## config.mk

```make
export PLATFORM = ihp-sg13g2
export DESIGN_NAME = multi_mode_counter
export DESIGN_NICKNAME = d
export VERILOG_FILES = /design/src/rtl/counter_pkg.sv /design/src/rtl/counter_tally.sv /design/src/rtl/multi_mode_counter.sv
export SDC_FILE = /design/constraint.sdc
export NUM_CORES = 1
export LEC_CHECK = 0
export BUFFER_PORTS_ARGS = -buffer_cell sg13g2_buf_4
export CAP_MARGIN = 20
export CORE_AREA = 25 25 88 91
export CTS_BUF_LIST = sg13g2_buf_2 sg13g2_buf_4 sg13g2_buf_8
export CTS_CLUSTER_SIZE = 6
export DETAILED_ROUTE_END_ITERATION = 6
export DIE_AREA = 0 0 113 116
export PLACE_DENSITY = 0.34
export SLEW_MARGIN = 20
export SYNTH_ARGS = -nofsm -noshare
export SYNTH_HDL_FRONTEND = slang
export SYNTH_HIERARCHICAL = 1
export SYNTH_SLANG_ARGS = --single-unit
export TNS_END_PERCENT = 30
```

## constraint.sdc

```tcl
create_clock -name clk -period 1.5 [get_ports clk]
set_clock_uncertainty 0.2 [all_clocks]
set_input_delay 0.075 -clock clk [delete_from_list [all_inputs] [get_ports clk]]
set_output_delay 0.075 -clock clk [all_outputs]
set_load 0.01 [all_outputs]
```

## src/rtl/counter_pkg.sv

```systemverilog
// Shared types and defaults for the multi-mode counter and its tally sub-blocks.
// Latency: n/a (types and constants only).
// Backpressure: n/a.
//
// mode_e : step selection carried on control_value
// who_e  : encoding of the WHO output (which tally ended the game)
package counter_pkg;

    localparam int CNT_WIDTH_DEF  = 4;
    localparam int GAME_LIMIT_DEF = 15;

    typedef enum logic [1:0] {
        UP1 = 2'b00,
        UP2 = 2'b01,
        DN1 = 2'b10,
        DN2 = 2'b11
    } mode_e;

    typedef enum logic [1:0] {
        NONE   = 2'b00,
        LOSER  = 2'b01,
        WINNER = 2'b10
    } who_e;

endpackage

```

## src/rtl/counter_tally.sv

```systemverilog
// Event tally for the game layer; flags the event that brings the tally to GAME_LIMIT.
// Latency: tally updates on the edge after i_event; o_done is combinational on that same event.
// Backpressure: none; i_hold freezes the tally and masks o_done.
//
// Ports:
//   clk, reset : rising-edge clock, synchronous active-high reset
//   i_hold     : freeze the tally (game already over)
//   i_event    : flag value being registered this cycle
//   o_done     : high when this edge's event is the GAME_LIMIT-th one
module counter_tally #(
    parameter int WIDTH      = counter_pkg::CNT_WIDTH_DEF,
    parameter int GAME_LIMIT = counter_pkg::GAME_LIMIT_DEF
) (
    input  logic clk,
    input  logic reset,
    input  logic i_hold,
    input  logic i_event,
    output logic o_done
);

    logic [WIDTH-1:0] r_cnt;
    logic             w_bump;

    assign w_bump = i_event && !i_hold;

    always_ff @(posedge clk) begin
        if (reset) begin
            r_cnt <= '0;
        end else if (w_bump) begin
            r_cnt <= r_cnt + WIDTH'(1);
        end
    end

    // Flag the finishing event before it is registered so the game-over
    // state lands on the same edge as the last WINNER/LOSER flag.
    assign o_done = w_bump && (r_cnt == WIDTH'(GAME_LIMIT - 1));

endmodule

```

## src/rtl/multi_mode_counter.sv

```systemverilog
// Up/down counter (+1/+2/-1/-2) with parallel load and a win/lose game layer.
// Latency: 1 cycle from edge to count and WINNER/LOSER/GAMEOVER/WHO.
// Backpressure: none; GAMEOVER freezes the counter until reset.
//
// Optional feature macro: COUNTER_GAMEOVER_EN (tallies + game-over freeze).
// Without it GAMEOVER/WHO are tied to 0 and the counter never freezes.
//
// Ports:
//   clk, reset    : rising-edge clock, synchronous active-high reset
//   control_value : step mode (00 +1, 01 +2, 10 -1, 11 -2)
//   INIT          : load count_input this cycle (overrides stepping)
//   count_input   : load value
//   count         : registered count
//   WINNER/LOSER  : registered, high while count is all ones / all zeros
//   GAMEOVER      : sticky until reset
//   WHO           : 00 none, 01 loser tally finished, 10 winner tally finished
module multi_mode_counter #(
    parameter int WIDTH      = counter_pkg::CNT_WIDTH_DEF,
    parameter int GAME_LIMIT = counter_pkg::GAME_LIMIT_DEF
) (
    input  logic             clk,
    input  logic             reset,
    input  logic [1:0]       control_value,
    input  logic             INIT,
    input  logic [WIDTH-1:0] count_input,
    output logic [WIDTH-1:0] count,
    output logic             WINNER,
    output logic             LOSER,
    output logic             GAMEOVER,
    output logic [1:0]       WHO
);

    import counter_pkg::*;

    logic [WIDTH-1:0] r_count;
    logic             r_winner;
    logic             r_loser;

    logic [WIDTH-1:0] w_step;
    logic [WIDTH-1:0] w_next;
    logic             w_win_nxt;
    logic             w_lose_nxt;
    logic             w_frozen;

    // Negative steps are added as their two's-complement so the wrap is free.
    always_comb begin
        w_step = '0;
        case (mode_e'(control_value))
            UP1: w_step = WIDTH'(1);
            UP2: w_step = WIDTH'(2);
            DN1: w_step = '1;
            DN2: w_step = ~WIDTH'(1);
            default: w_step = '0;
        endcase
        w_next = INIT ? count_input : (r_count + w_step);
    end

    // Flags derive from the value being written, not the current count,
    // so they line up with count in the same cycle.
    assign w_win_nxt  = &w_next;
    assign w_lose_nxt = ~|w_next;

    always_ff @(posedge clk) begin
        if (reset) begin
            r_count  <= '0;
            r_winner <= 1'b0;
            r_loser  <= 1'b0;
        end else if (w_frozen) begin
            r_winner <= 1'b0;
            r_loser  <= 1'b0;
        end else begin
            r_count  <= w_next;
            r_winner <= w_win_nxt;
            r_loser  <= w_lose_nxt;
        end
    end

    assign count  = r_count;
    assign WINNER = r_winner;
    assign LOSER  = r_loser;

`ifdef COUNTER_GAMEOVER_EN
    logic r_gameover;
    who_e r_who;
    logic w_win_done;
    logic w_lose_done;

    counter_tally #(
        .WIDTH      (WIDTH),
        .GAME_LIMIT (GAME_LIMIT)
    ) u_win_tally (
        .clk     (clk),
        .reset   (reset),
        .i_hold  (r_gameover),
        .i_event (w_win_nxt),
        .o_done  (w_win_done)
    );

    counter_tally #(
        .WIDTH      (WIDTH),
        .GAME_LIMIT (GAME_LIMIT)
    ) u_lose_tally (
        .clk     (clk),
        .reset   (reset),
        .i_hold  (r_gameover),
        .i_event (w_lose_nxt),
        .o_done  (w_lose_done)
    );

    // The flags are mutually exclusive, so at most one done fires per edge.
    always_ff @(posedge clk) begin
        if (reset) begin
            r_gameover <= 1'b0;
            r_who      <= counter_pkg::NONE;
        end else if (!r_gameover) begin
            if (w_win_done) begin
                r_gameover <= 1'b1;
                r_who      <= counter_pkg::WINNER;
            end else if (w_lose_done) begin
                r_gameover <= 1'b1;
                r_who      <= counter_pkg::LOSER;
            end
        end
    end

    assign w_frozen = r_gameover;
    assign GAMEOVER = r_gameover;
    assign WHO      = r_who;
`else
    logic w_unused_limit;

    assign w_unused_limit = (GAME_LIMIT == 0);
    assign w_frozen       = 1'b0;
    assign GAMEOVER       = 1'b0;
    assign WHO            = 2'b00;
`endif

endmodule

```

Word level (Yosys, flattened, before mapping)
Cells that the tools add are included.
- flip-flop bits (word level): 6
- word-level logic and storage cells: 13
- input bits: 9
- output and inout port bits: 9
- eq/ne operators: 3
- muxes and demuxes: 2
- add/sub/neg operators: 1
- reduce and logical (&&, ||, !) cells: 4
- operator list (cell ; count):
    case mux 4 bit (4 select lines) ; 1
    adder 4 bit ; 1
    equality test 2 bit (second input constant) ; 2
    two-way mux 4 bit ; 1
    AND reduction 4 bit ; 1
    OR reduction 4 bit ; 1
    equality test 2 x 1 -> 1 bit (second input constant) ; 1
    logical NOT 2 bit ; 1
    logical NOT 1 bit ; 1

Depth between registers and ports, before layout
Gate-level depths: netlist of the first run.
- depth in word-level cells: 6
- mapped depth: 6
- gate-level depth less buffers: 5

Least setup slack after synthesis of the first run
Ideal clock, no wire load.
- path kind: reg-to-reg
- start point: register r_count[1], in the netlist count[1]
- end point: register r_winner, in the netlist WINNER
- stages on the path, launching flop included: 6
- buffers on the path: 0
- data required time: 1.180 ns
- setup time: 0.120 ns
- path slack: 0.366 ns
- clock period less this slack: 1.134 ns
- arrival time: 0.814 ns
- cell sequence: dfrbpq_1 -> nor2b_2 -> a22oi_1 -> xor2_1 -> o21ai_1 -> and4_1
- cells in the longest elaborated chain, start to end: 3
- RTL lines (what ; line ; RTL):
    from (decl) ; multi_mode_counter.sv:35 ; logic [WIDTH-1:0] r_count;
    from (signal assigned) ; multi_mode_counter.sv:72 ; r_count <= w_next;
    adder 4 bit ; multi_mode_counter.sv:55 ; w_next = INIT ? count_input : (r_count + w_step);
    two-way mux 4 bit ; multi_mode_counter.sv:55 ;
    AND reduction 4 bit ; multi_mode_counter.sv:60 ; assign w_win_nxt = &w_next;
    to (signal assigned) ; multi_mode_counter.sv:73 ; r_winner <= w_win_nxt;
    to (decl) ; multi_mode_counter.sv:36 ; logic r_winner;
Every way passes these cells.
A chain may end at the register's enable or synchronous reset.

Worst setup path in the final report of the first run
Ends and elaborated chain as after synthesis.

==> results of run 1 <==
-- metal layers --
layer   vias up  wire length [µm]  GRT usage [%]
Metal2      132               875           4.99
Metal5        -                 0              0
Metal4        0                13              0
Metal3        5               658           2.58
Metal1      190                 -              -
-- through the flow --
stage | utilization [%] | setup WS (ns) | std cells | power (mW)
after floorplan | - | 0.366 | 54 | 0.282
after global placement | 22.8 | 0.195 | 65 | 0.315
after detailed placement | 22.8 | 0.236 | 65 | 0.313
after CTS | 23.8 | 0.218 | 69 | 0.390
after global routing | 23.8 | 0.124 | 69 | 0.408
final | 23.8 | 0.241 | 69 | 0.388
-- final cells by class --
cell class	instances	area, µm²
clock buffers	3	27.2
fillers	298	3050
inverters	1	5.44
multi-input cells	34	337
flip-flops and latches	6	294
tie cells	9	65.3
repair buffers	16	227
-- Yosys cell counts --
cell	count
tiehi	1
nor2_1	2
mux2_1	1
nor4_1	1
or2_1	2
a22oi_1	1
and4_1	1
tielo	1
buf_8	1
nand2b_1	1
nand2_1	8
nor2b_1	6
o21ai_1	3
buf_1	3
xor2_1	4
nand3_1	1
dfrbpq_1	6
nand4_1	2
inv_1	1
nor2b_2	1
-- repair_timing --
action / 4_1_cts / 5_1_grt
setup buffers: 0 / 0
setup endpoints to repair: 0 / 0
hold buffers: 1 / 0
hold endpoints to repair: 6 / 0
-- worst reg2reg max path: cells and delay by family, from the launching register on --
family           cells  stage delay [ns]
XOR/XNOR             1             0.11
flip-flops           1             0.22
AO/OA/AOI/OAI        2             0.26
AND/OR/NAND/NOR      2             0.35
-- registers in the layout, indices dropped and copies added, names as in the netlist --
| register | cells |
|---|---|
| count | 4 |
| WINNER | 1 |
| LOSER | 1 |
-- path summary, 6_finish.rpt --
path                                          end  slack (ns)  depth (start not counted)
worst max-delay path            WINNER$_SDFF_PP0_        0.24                          5
worst min-delay path             LOSER$_SDFF_PP0_      -0.005                          4
worst max register to register  WINNER$_SDFF_PP0_        0.24                          5
worst min register to register   LOSER$_SDFF_PP0_        0.27                          3
-- layout by cell type, fill, tap and decap left out --
| cell type | synthesis | layout |
|---|---|---|
| a22oi_1 | 1 | 1 |
| and4_1 | 1 | 1 |
| buf_1 | 3 | 1 |
| buf_2 | 0 | 3 |
| buf_4 | 0 | 14 |
| dfrbpq_1 | 6 | 6 |
| dlygate4sd3_1 | 0 | 1 |
| inv_1 | 1 | 1 |
| mux2_1 | 1 | 1 |
| nand2_1 | 8 | 8 |
| nand2b_1 | 1 | 1 |
| nand3_1 | 1 | 1 |
| nand4_1 | 2 | 2 |
| nor2_1 | 2 | 2 |
| nor2b_1 | 6 | 6 |
| nor2b_2 | 1 | 1 |
| nor4_1 | 1 | 1 |
| o21ai_1 | 3 | 3 |
| or2_1 | 2 | 2 |
| tiehi | 1 | 6 |
| tielo | 1 | 3 |
| xor2_1 | 4 | 4 |
-- power groups by stage --
stage	registers, mW	clock network [mW]	logic (mW)
floorplan	0.239	0	0.0431
global placement	0.239	0	0.0765
detailed placement	0.238	0	0.0751
CTS	0.236	0.0775	0.0770
global route	0.237	0.0868	0.0848
finish	0.236	0.0763	0.0757
-- cell families (layout without fill, tap and decap cells) --
kind of cell    count (synthesis)  in the layout
compound gates                  4              4
xor+xnor                        4              4
buf+inv                         5             20
flops                           6              6
mux                             1              1
other cells                     2              9
simple gates                   25             25
==> key figures, run 1 <==
Status
  • Status: finished, violations left
  • Failing checks: negative hold slack

Synthesis
  • Unique masters post-synth: 20
  • Synth Instances: 47
  • Post-synth design cell area: roughly 700 µm²
  • Syn avg cell area: 14.8 µm²
  • Synth area leader: dfrbpq_1
  • YS warnings: 3
  • Flop and latch count out of synthesis: 6
  • Mux cell area share after synthesis: approximately 2.6%
  • Simple-gate share of the synthesized area: 32.0%
  • Synth area leaders: dfrbpq_1, nand2_1, xor2_1
  • Post-synth top area share: 42.2%
  • Sequential-to-total area share from yosys stat: 42.2%
  • Xor-xnor portion of the synthesized cell area: 8.33%
  • Post-synthesis compound-gate area fraction: 5.46%
  • Largest family of logic cells by synthesized area: simple AND/OR/NAND/NOR gates

Layout
  • # nets final: 80
  • Final Cell Area: 956 µm²
  • Syn-to-layout area delta: 37.2%
  • Ant diodes: 0
  • Fraction of layout cells with a size suffix above 1: 26.1%

Critical path
  • Slowest Stage Delay on Critical Path: 0.22 ns
  • Element type at the critical path end: register
  • CP Cell Sequence: nor2b_2 > a22oi_1 > xor2_1 > o21ai_1 > and4_1
  • Max FO, Critical Path: 4
  • Worst Path Buf+Inv: 0
  • Path type of the worst setup path: reg2reg
  • Worst setup SP type: register
  • Crit-path slowest cell: dfrbpq_1
  • Delay-heaviest family, CP: simple AND/OR/NAND/NOR gates
  • Critical Path RT: ~1.3 ns
  • R2r startpoint: count[1]$_SDFF_PP0_
  • Worst path arrival time: about 1.1 ns
  • Critical path startpoint: count[1]$_SDFF_PP0_

Detailed routing
  • DR pass1 iterations: 4
  • Vias per Instance: roughly 4.7
  • DRT iter0 DRCs: 32
  • Drt drc: 0
  • Wirelength, routed: around 1.5 mm
  • Avg WL per Cell: 22.4 µm
  • Antenna-violating nets left: 0
  • Routed via count: 327

Clock tree
  • Worst-Skew Late Latency: 0.15 ns
  • Clock Pin Slew Worst Setup and Hold Paths: 0.04 ns
  • Post-CTS sizing: 0
  • CTS Buf Count: 3
  • CTS tree: done
  • # H-tree levels: 1
  • CTS Root Cell: buf_2
  • Clock Path Buffers: 2
  • Clk sinks: 6

STA
  • FMAX: 794 MHz
  • Rel. slew slack: 93.2%
  • Fin Setup TNS: 0 ns
  • Max-fanout violation count: 0
  • Worst-Margin Slew: around 0.17 ns
  • Final cycle utilization of the critical path: 83.9%
  • Minimum hold slack: -0.00471 ns
  • Final Hold Vio Count: 1
  • Finish-stage setup viols: 0
  • Final max-slew violation count: 0
  • Tmin final: about 1.3 ns
  • Unrepaired setup endpoints after global routing: false

Power
  • Pleak: between 150 and 200 nW
  • Clock Power Share: 19.7%
  • Peak supply drop: 1.91 mV
  • Pwr dens: ~400 nW/µm²
  • Sw Share: between 10% and 20%
  • Combinational Power Share: about a fifth
  • Sequential share of power: between 60% and 70%
  • Int Pwr: 0.312 mW
  • Psw: approximately 0.076 mW

Global routing
  • Number of global-route vias before repair: 358
  • Total track usage: under 10%
  • Pin count of the biggest net entering global routing: 8
  • Initial antenna violation count: 0
  • Global-route wire length before repair: 2.35 mm
  • Total grt overflow: 0

Min path
  • Hold Crit Start: count_input[3]
  • Worst hold path class: in2reg

Run
  • Maxcap violations: 0

Placed design
  • Area post-placement: 913 µm²
  • Placer congestion estimate: 0.500
  • IO Port Bufs: 14
  • Dpl hpwl: 1.37 mm

Floorplan
  • I/O pins: 18
  • Die H: 116 µm
  • Starting density of the core: 17.4%
  • Die width: 113 µm
  • # rows: 17
  • Core Area: 4010 µm²
  • Full die area: 13100 µm²
  • # Taps: 0
Power figures use the tool's default switching activity.
==> inputs of run 2 (changes only) <==
--- a/config.mk
+++ b/config.mk
@@ -12,7 +12,7 @@
 export CTS_CLUSTER_SIZE = 6
 export DETAILED_ROUTE_END_ITERATION = 6
 export DIE_AREA = 0 0 113 116
-export PLACE_DENSITY = 0.34
+export PLACE_DENSITY = 0.35
 export SLEW_MARGIN = 20
 export SYNTH_ARGS = -nofsm -noshare
 export SYNTH_HDL_FRONTEND = slang
==> constraint.sdc (replaced) <==
create_clock -name clk -period 1.1 [get_ports clk]
set_clock_uncertainty 0.2 [all_clocks]
set_input_delay 0.055 -clock clk [delete_from_list [all_inputs] [get_ports clk]]
set_output_delay 0.055 -clock clk [all_outputs]
set_load 0.01 [all_outputs]
==> run 2 against run 1 <==
  * The flow finishes with violations (negative setup slack)
  * Largest cell class is now non-clock buffers
  * Die area is the same
  * Combinational power grew 80%
  * Clock power grew 59%
  * Design area grew 16%
  * Largest power group unchanged
  * Hold slack gained 0.021 ns
  * Cell count grew 25%
  * Global-route usage grew 0.18 points
  * Critical endpoint unchanged
  * First-iteration DRC count shrank 3.1%
  * Fmax grew 0.98%
  * Critical path depth is the same
==> key figures, run 2 (synthesis results as in run 1) <==
Layout
  • Register area: 298 µm² (was 294 µm²)
  • Ant diodes: 0 (unchanged)
  • # nets final: 96 (was 80)
  • Fraction of layout cells with a size suffix above 1: 27.9% (was 26.1%)
  • Most frequent cells in the layout: buf_1, buf_4, nand2_1 (was buf_4, nand2_1, dfrbpq_1, tiehi, nor2b_1)
  • Most common library cell in the layout ignoring fill and taps: buf_1 (was buf_4)
  • Final Cell Area: 1110 µm² (was 956 µm²)
  • Multi-input logic area: 352 µm² (was 337 µm²)
  • Fillers: 286 (was 298)
  • Syn-to-layout area delta: 59.4% (was 37.2%)
  • Max reg flops: 4 (unchanged)
  • Final Non-Filler Cells: 86 (was 69)

STA
  • FMAX: 802 MHz (was 794 MHz)
  • Final cycle utilization of the critical path: 113% (was 83.9%)
  • Minimum hold slack: 0.0159 ns (was -0.00471 ns)
  • Rel. slew slack: 90.7% (was 93.2%)
  • Final Hold Vio Count: 0 (was 1)
  • Max-fanout violation count: 0 (unchanged)
  • Unrepaired setup endpoints after global routing: true (was false)
  • Final max-slew violation count: 0 (unchanged)
  • Worst-Margin Slew: 0.234 ns (was 0.169 ns)
  • Setup ws final: -0.147 ns (was 0.241 ns)
  • Tmin final: 1.25 ns (was 1.26 ns)
  • Finish-stage setup viols: 5 (was 0)

Placed design
  • Dpl hpwl: 1.49 mm (was 1.37 mm)
  • IO Port Bufs: 14 (unchanged)
  • Placed Cells: 78 (was 65)
  • Placer congestion estimate: 0.511 (was 0.500)
  • Pre-CTS setup slack: -0.100 ns (was 0.236 ns)
  • Area post-placement: 1010 µm² (was 913 µm²)

Detailed routing
  • Routed via count: 398 (was 327)
  • Antenna-violating nets left: 0 (unchanged)
  • Drt drc: 0 (unchanged)
  • Vias per Instance: 4.63 (was 4.74)
  • DRT iter0 DRCs: 31 (was 32)
  • Avg WL per Cell: 20.9 µm (was 22.4 µm)
  • DR pass1 iterations: 3 (was 4)
  • Wirelength, routed: 1.80 mm (was 1.55 mm)

Global routing
  • Total track usage: 2.01% (was 1.83%)
  • Global-route wire length before repair: 2.58 mm (was 2.35 mm)
  • Pin count of the biggest net entering global routing: 8 (unchanged)
  • Number of global-route vias before repair: 392 (was 358)
  • Total grt overflow: 0 (unchanged)
  • Initial antenna violation count: 0 (unchanged)

Critical path
  • Path type of the worst setup path: reg2reg (unchanged)
  • Delay-heaviest family, CP: compound AO/OA/AOI/OAI gates (was simple AND/OR/NAND/NOR gates)
  • Critical Path RT: 0.92 ns (was 1.33 ns)
  • Max FO, Critical Path: 5 (was 4)
  • FF-to-FF End: WINNER$_SDFF_PP0_ (unchanged)
  • Worst Path Buf+Inv: 0 (unchanged)
  • Slowest Stage Delay on Critical Path: 0.22 ns (about the same)
  • R2r startpoint: count[0]$_SDFF_PP0_ (was count[1]$_SDFF_PP0_)
  • Worst path arrival time: 1.07 ns (was 1.08 ns)
  • Worst setup SP type: register (unchanged)
  • Crit-path slowest cell: o21ai_1 (was dfrbpq_1)
  • CP Cell Sequence: or2_1 > a22oi_1 > xor2_1 > o21ai_1 > and4_1 (was nor2b_2 > a22oi_1 > xor2_1 > o21ai_1 > and4_1)
  • Worst R2R Path Depth: 5 (unchanged)
  • Worst reg2reg setup slack: -0.15 ns (was 0.24 ns)
  • Element type at the critical path end: register (unchanged)

Clock tree
  • Clk sinks: 6 (unchanged)
  • CTS Root Cell: buf_2 (unchanged)
  • CTS tree: done (unchanged)
  • Worst-Skew Late Latency: 0.15 ns (about the same)
  • CTS Buf Count: 3 (unchanged)
  • Clock Pin Slew Worst Setup and Hold Paths: 0.03 ns (was 0.04 ns)
  • Clock Path Buffers: 2 (unchanged)
  • # H-tree levels: 1 (unchanged)

Status
  • Status: finished, violations left (unchanged)
  • Failing checks: negative setup slack (was negative hold slack)

Run
  • Maxcap violations: 0 (unchanged)

Min path
  • Worst hold path class: in2reg (unchanged)
  • Hold Crit Depth: 4 (unchanged)
  • Hold Crit Start: count_input[0] (was count_input[3])
  • Hold path endpoint: count[0]$_SDFF_PP0_ (was LOSER$_SDFF_PP0_)

Floorplan
  • # rows: 17 (unchanged)
  • Die width: 113 µm (unchanged)
  • Core Area: 4010 µm² (unchanged)
  • Die H: 116 µm (unchanged)
  • Starting density of the core: 17.4% (unchanged)
  • Full die area: 13100 µm² (unchanged)
  • # Taps: 0 (unchanged)
  • I/O pins: 18 (unchanged)

Power
  • Pleak: 185 nW (was 192 nW)
  • Pwr dens: 520 nW/µm² (was 405 nW/µm²)
  • Tot Pwr: 0.578 mW (was 0.388 mW)
  • Peak supply drop: 2.78 mV (was 1.91 mV)
## run 2: area by class of cell
class / count / area share [%]
clock buffer: 4 / 3.27
timing repair buffer: 32 / 31.9
tie: 9 / 5.88
multi-input combinational: 34 / 31.7
inverter: 1 / 0.490
sequential: 6 / 26.8
## run 2: worst register-to-register path: stages, from the launching register on
cell and delay [ns]:
dfrbpq_2 0.20, or2_1 0.13, a22oi_1 0.11, xor2_1 0.08, o21ai_1 0.22, and4_1 0.19
## run 2: power by group
group          total, mW  internal (mW)  switching, mW
Clock              0.121         0.0708         0.0500
Combinational      0.136         0.0767         0.0591
Sequential         0.321          0.314        0.00692
Total              0.578          0.462          0.116
## run 2: timing repair
action,in CTS,in global routing
hold buffers,2,0
resized for setup,1,2
cloned,0,0
pin swaps,2,4
setup buffers,0,2
endpoints found under the setup margin,4,5
hold endpoints to repair,6,0
## run 2: worst max-delay path by stage
stage	from	endpoint	slack, ns	cells past startpoint
after floorplan	count[1]$_SDFF_PP0_	WINNER$_SDFF_PP0_	0.009	5
after CTS	count[0]$_SDFF_PP0_	WINNER$_SDFF_PP0_	-0.12	5
after detailed placement	count[0]$_SDFF_PP0_	LOSER$_SDFF_PP0_	-0.10	5
final	count[0]$_SDFF_PP0_	WINNER$_SDFF_PP0_	-0.15	5
after global placement	count[0]$_SDFF_PP0_	LOSER$_SDFF_PP0_	-0.16	5
after global routing	count[0]$_SDFF_PP0_	WINNER$_SDFF_PP0_	-0.20	5
## run 2: per-layer routing
metal	wire, µm	vias up	GRT usage (%)	part of all wire [%]
Metal1	-	223	-	-
Metal2	957	171	5.38	53
Metal3	828	4	2.91	46
Metal4	15	0	0	0.83
Metal5	0	-	0	0
## run 2: through the flow
stage / utilization (%) / TNS, ns
after floorplan: - / 0
after global placement: 25.2 / -0.322
after detailed placement: 25.2 / -0.254
after CTS: 27.2 / -0.337
after global routing: 27.7 / -0.779
final: 27.7 / -0.510
==> inputs of run 3 (changes only) <==
--- a/config.mk
+++ b/config.mk
@@ -9,10 +9,11 @@
 export CAP_MARGIN = 20
 export CORE_AREA = 25 25 88 91
 export CTS_BUF_LIST = sg13g2_buf_2 sg13g2_buf_4 sg13g2_buf_8
-export CTS_CLUSTER_SIZE = 6
+export CTS_CLUSTER_SIZE = 4
 export DETAILED_ROUTE_END_ITERATION = 6
 export DIE_AREA = 0 0 113 116
 export PLACE_DENSITY = 0.35
+export SETUP_SLACK_MARGIN = 0.05
 export SLEW_MARGIN = 20
 export SYNTH_ARGS = -nofsm -noshare
 export SYNTH_HDL_FRONTEND = slang
==> run 3 against run 2 <==
  * The flow still finishes with violations (negative setup slack)
  * Register-to-register slack barely moved
  * Fmax down 0.57%
  * Critical path depth is the same
  * Routed wire length is 0.61% lower
  * Combinational power barely moved
  * Worst setup slack worse by 0.0071 ns
==> key figures, run 3 (synthesis results as in run 1) <==
Status
  • Status: finished, violations left (unchanged)
  • Failing checks: negative setup slack (unchanged)

Layout
  • # nets final: 95 (was 96)
  • Most common library cell in the layout ignoring fill and taps: buf_1 (unchanged)
  • Most frequent cells in the layout: buf_1, buf_4, nand2_1 (unchanged)
  • Ant diodes: 0 (unchanged)
  • Fraction of layout cells with a size suffix above 1: 28.2% (was 27.9%)
  • Max reg flops: 4 (unchanged)
  • Syn-to-layout area delta: 57.0% (was 59.4%)
  • Final Cell Area: 1090 µm² (was 1110 µm²)
  • Final Non-Filler Cells: 85 (was 86)

Critical path
  • Critical Path RT: 0.92 ns (about the same)
  • Critical path startpoint: count[0]$_SDFF_PP0_ (unchanged)
  • Worst Path Buf+Inv: 0 (unchanged)
  • Worst path arrival time: 1.08 ns (was 1.07 ns)
  • Worst setup SP type: register (unchanged)
  • Max FO, Critical Path: 5 (unchanged)
  • Path type of the worst setup path: reg2reg (unchanged)
  • Slowest Stage Delay on Critical Path: 0.22 ns (about the same)
  • Element type at the critical path end: register (unchanged)
  • Delay-heaviest family, CP: compound AO/OA/AOI/OAI gates (unchanged)
  • CP Cell Sequence: or2_1 > a22oi_1 > xor2_1 > o21ai_1 > and4_1 (unchanged)
  • R2r startpoint: count[0]$_SDFF_PP0_ (unchanged)
  • Crit-path slowest cell: o21ai_1 (unchanged)

Clock tree
  • Clock Path Buffers: 2 (unchanged)
  • CTS Root Cell: buf_2 (unchanged)
  • Worst-Skew Late Latency: 0.15 ns (about the same)
  • CTS Buf Count: 3 (unchanged)
  • # H-tree levels: 1 (unchanged)
  • Clk sinks: 6 (unchanged)
  • CTS tree: done (unchanged)
  • Clock Pin Slew Worst Setup and Hold Paths: 0.04 ns (was 0.03 ns)

Detailed routing
  • DRT iter0 DRCs: 32 (was 31)
  • DR pass1 iterations: 2 (was 3)
  • Antenna-violating nets left: 0 (unchanged)
  • Wirelength, routed: 1.79 mm (was 1.80 mm)
  • Vias per Instance: 4.64 (was 4.63)
  • Avg WL per Cell: 21.1 µm (was 20.9 µm)
  • Routed via count: 394 (was 398)
  • Drt drc: 0 (unchanged)

Floorplan
  • I/O pins: 18 (unchanged)
  • Starting density of the core: 17.4% (unchanged)
  • Full die area: 13100 µm² (unchanged)
  • Die H: 116 µm (unchanged)
  • # rows: 17 (unchanged)
  • Core Area: 4010 µm² (unchanged)
  • # Taps: 0 (unchanged)
  • Die width: 113 µm (unchanged)

Placed design
  • Placer congestion estimate: 0.511 (unchanged)
  • Placed Cells: 78 (unchanged)
  • IO Port Bufs: 14 (unchanged)
  • Area post-placement: 1010 µm² (unchanged)
  • Dpl hpwl: 1.49 mm (unchanged)

STA
  • Final cycle utilization of the critical path: 114% (was 113%)
  • Rel. slew slack: 90.5% (was 90.7%)
  • Max-fanout violation count: 0 (unchanged)
  • Setup ws final: -0.154 ns (was -0.147 ns)
  • Final Hold Vio Count: 0 (unchanged)
  • Final max-slew violation count: 0 (unchanged)
  • Tmin final: 1.25 ns (about the same)
  • Unrepaired setup endpoints after global routing: true (unchanged)
  • Worst-Margin Slew: 0.239 ns (was 0.234 ns)
  • Finish-stage setup viols: 5 (unchanged)
  • FMAX: 798 MHz (was 802 MHz)

Global routing
  • Total grt overflow: 0 (unchanged)
  • Initial antenna violation count: 0 (unchanged)
  • Global-route wire length before repair: 2.56 mm (was 2.58 mm)
  • Pin count of the biggest net entering global routing: 8 (unchanged)
  • Total track usage: 2.00% (was 2.01%)
  • Number of global-route vias before repair: 389 (was 392)

Min path
  • Hold Crit Start: count_input[3] (was count_input[0])
  • Worst hold path class: in2reg (unchanged)

Power
  • Pleak: 186 nW (was 185 nW)
  • Peak supply drop: 2.78 mV (about the same)
  • Tot Pwr: 0.576 mW (was 0.578 mW)
  • Pwr dens: 526 nW/µm² (was 520 nW/µm²)

Run
  • Maxcap violations: 0 (unchanged)
## run 3: changes by cell type in the layout (fill, tap and decap cells not counted)
cell and change:
dlygate4sd3_1 -1
## run 3: cell type report
| cell class | instances | area, µm² |
|---|---|---|
| Sequential cell | 6 | 298 |
| Multi-Input combinational cell | 34 | 352 |
| Inverter | 1 | 5.44 |
| Fill cell | 287 | 2920 |
| Tie cell | 9 | 65.3 |
| Clock buffer | 4 | 36.3 |
| Timing Repair Buffer | 31 | 337 |
## run 3: report_power, final
part	total [mW]	switching, mW	internal [mW]
logic	0.134	0.0589	0.0748
registers	0.321	0.00678	0.314
clock network	0.121	0.0501	0.0708
total	0.576	0.116	0.460
## run 3: worst paths after layout
check | endpoint | slack (ns) | depth (start not counted)
min | LOSER$_SDFF_PP0_ | 0.01 | 4
min reg2reg | LOSER$_SDFF_PP0_ | 0.29 | 3
max reg2reg | WINNER$_SDFF_PP0_ | -0.15 | 5
max | WINNER$_SDFF_PP0_ | -0.15 | 5
## run 3: through the flow
stage	setup slack, ns	TNS (ns)	util (%)	hold WS [ns]
after detailed placement	-0.100	-0.254	25.2	0.000690
after global routing	-0.202	-0.779	27.3	0.00826
after global placement	-0.156	-0.322	25.2	-0.00131
final	-0.154	-0.521	27.3	0.0145
after floorplan	0.00851	0	-	-0.0923
after CTS	-0.116	-0.337	26.8	-0.00499
## run 3: per-layer routing
layer	global-route usage, %	vias up	wire length [µm]
Metal1	-	221	-
Metal2	5.31	169	949
Metal3	2.91	4	825
Metal4	0	0	15
Metal5	0	-	0
## run 3: worst register-to-register path, delay by kind of cell, from the launching register on
kind	cells	stage delay, ns
compound gates	2	0.33
simple gates	2	0.32
flops	1	0.20
xor+xnor	1	0.08
## run 3: repair_timing
action | 4_1_cts | 5_1_grt
hold buffers | 1 | 0
setup endpoints to repair | 5 | 6
resized for setup | 1 | 2
pin swaps | 2 | 4
setup buffers | 0 | 2
endpoints found under the hold margin | 6 | 0
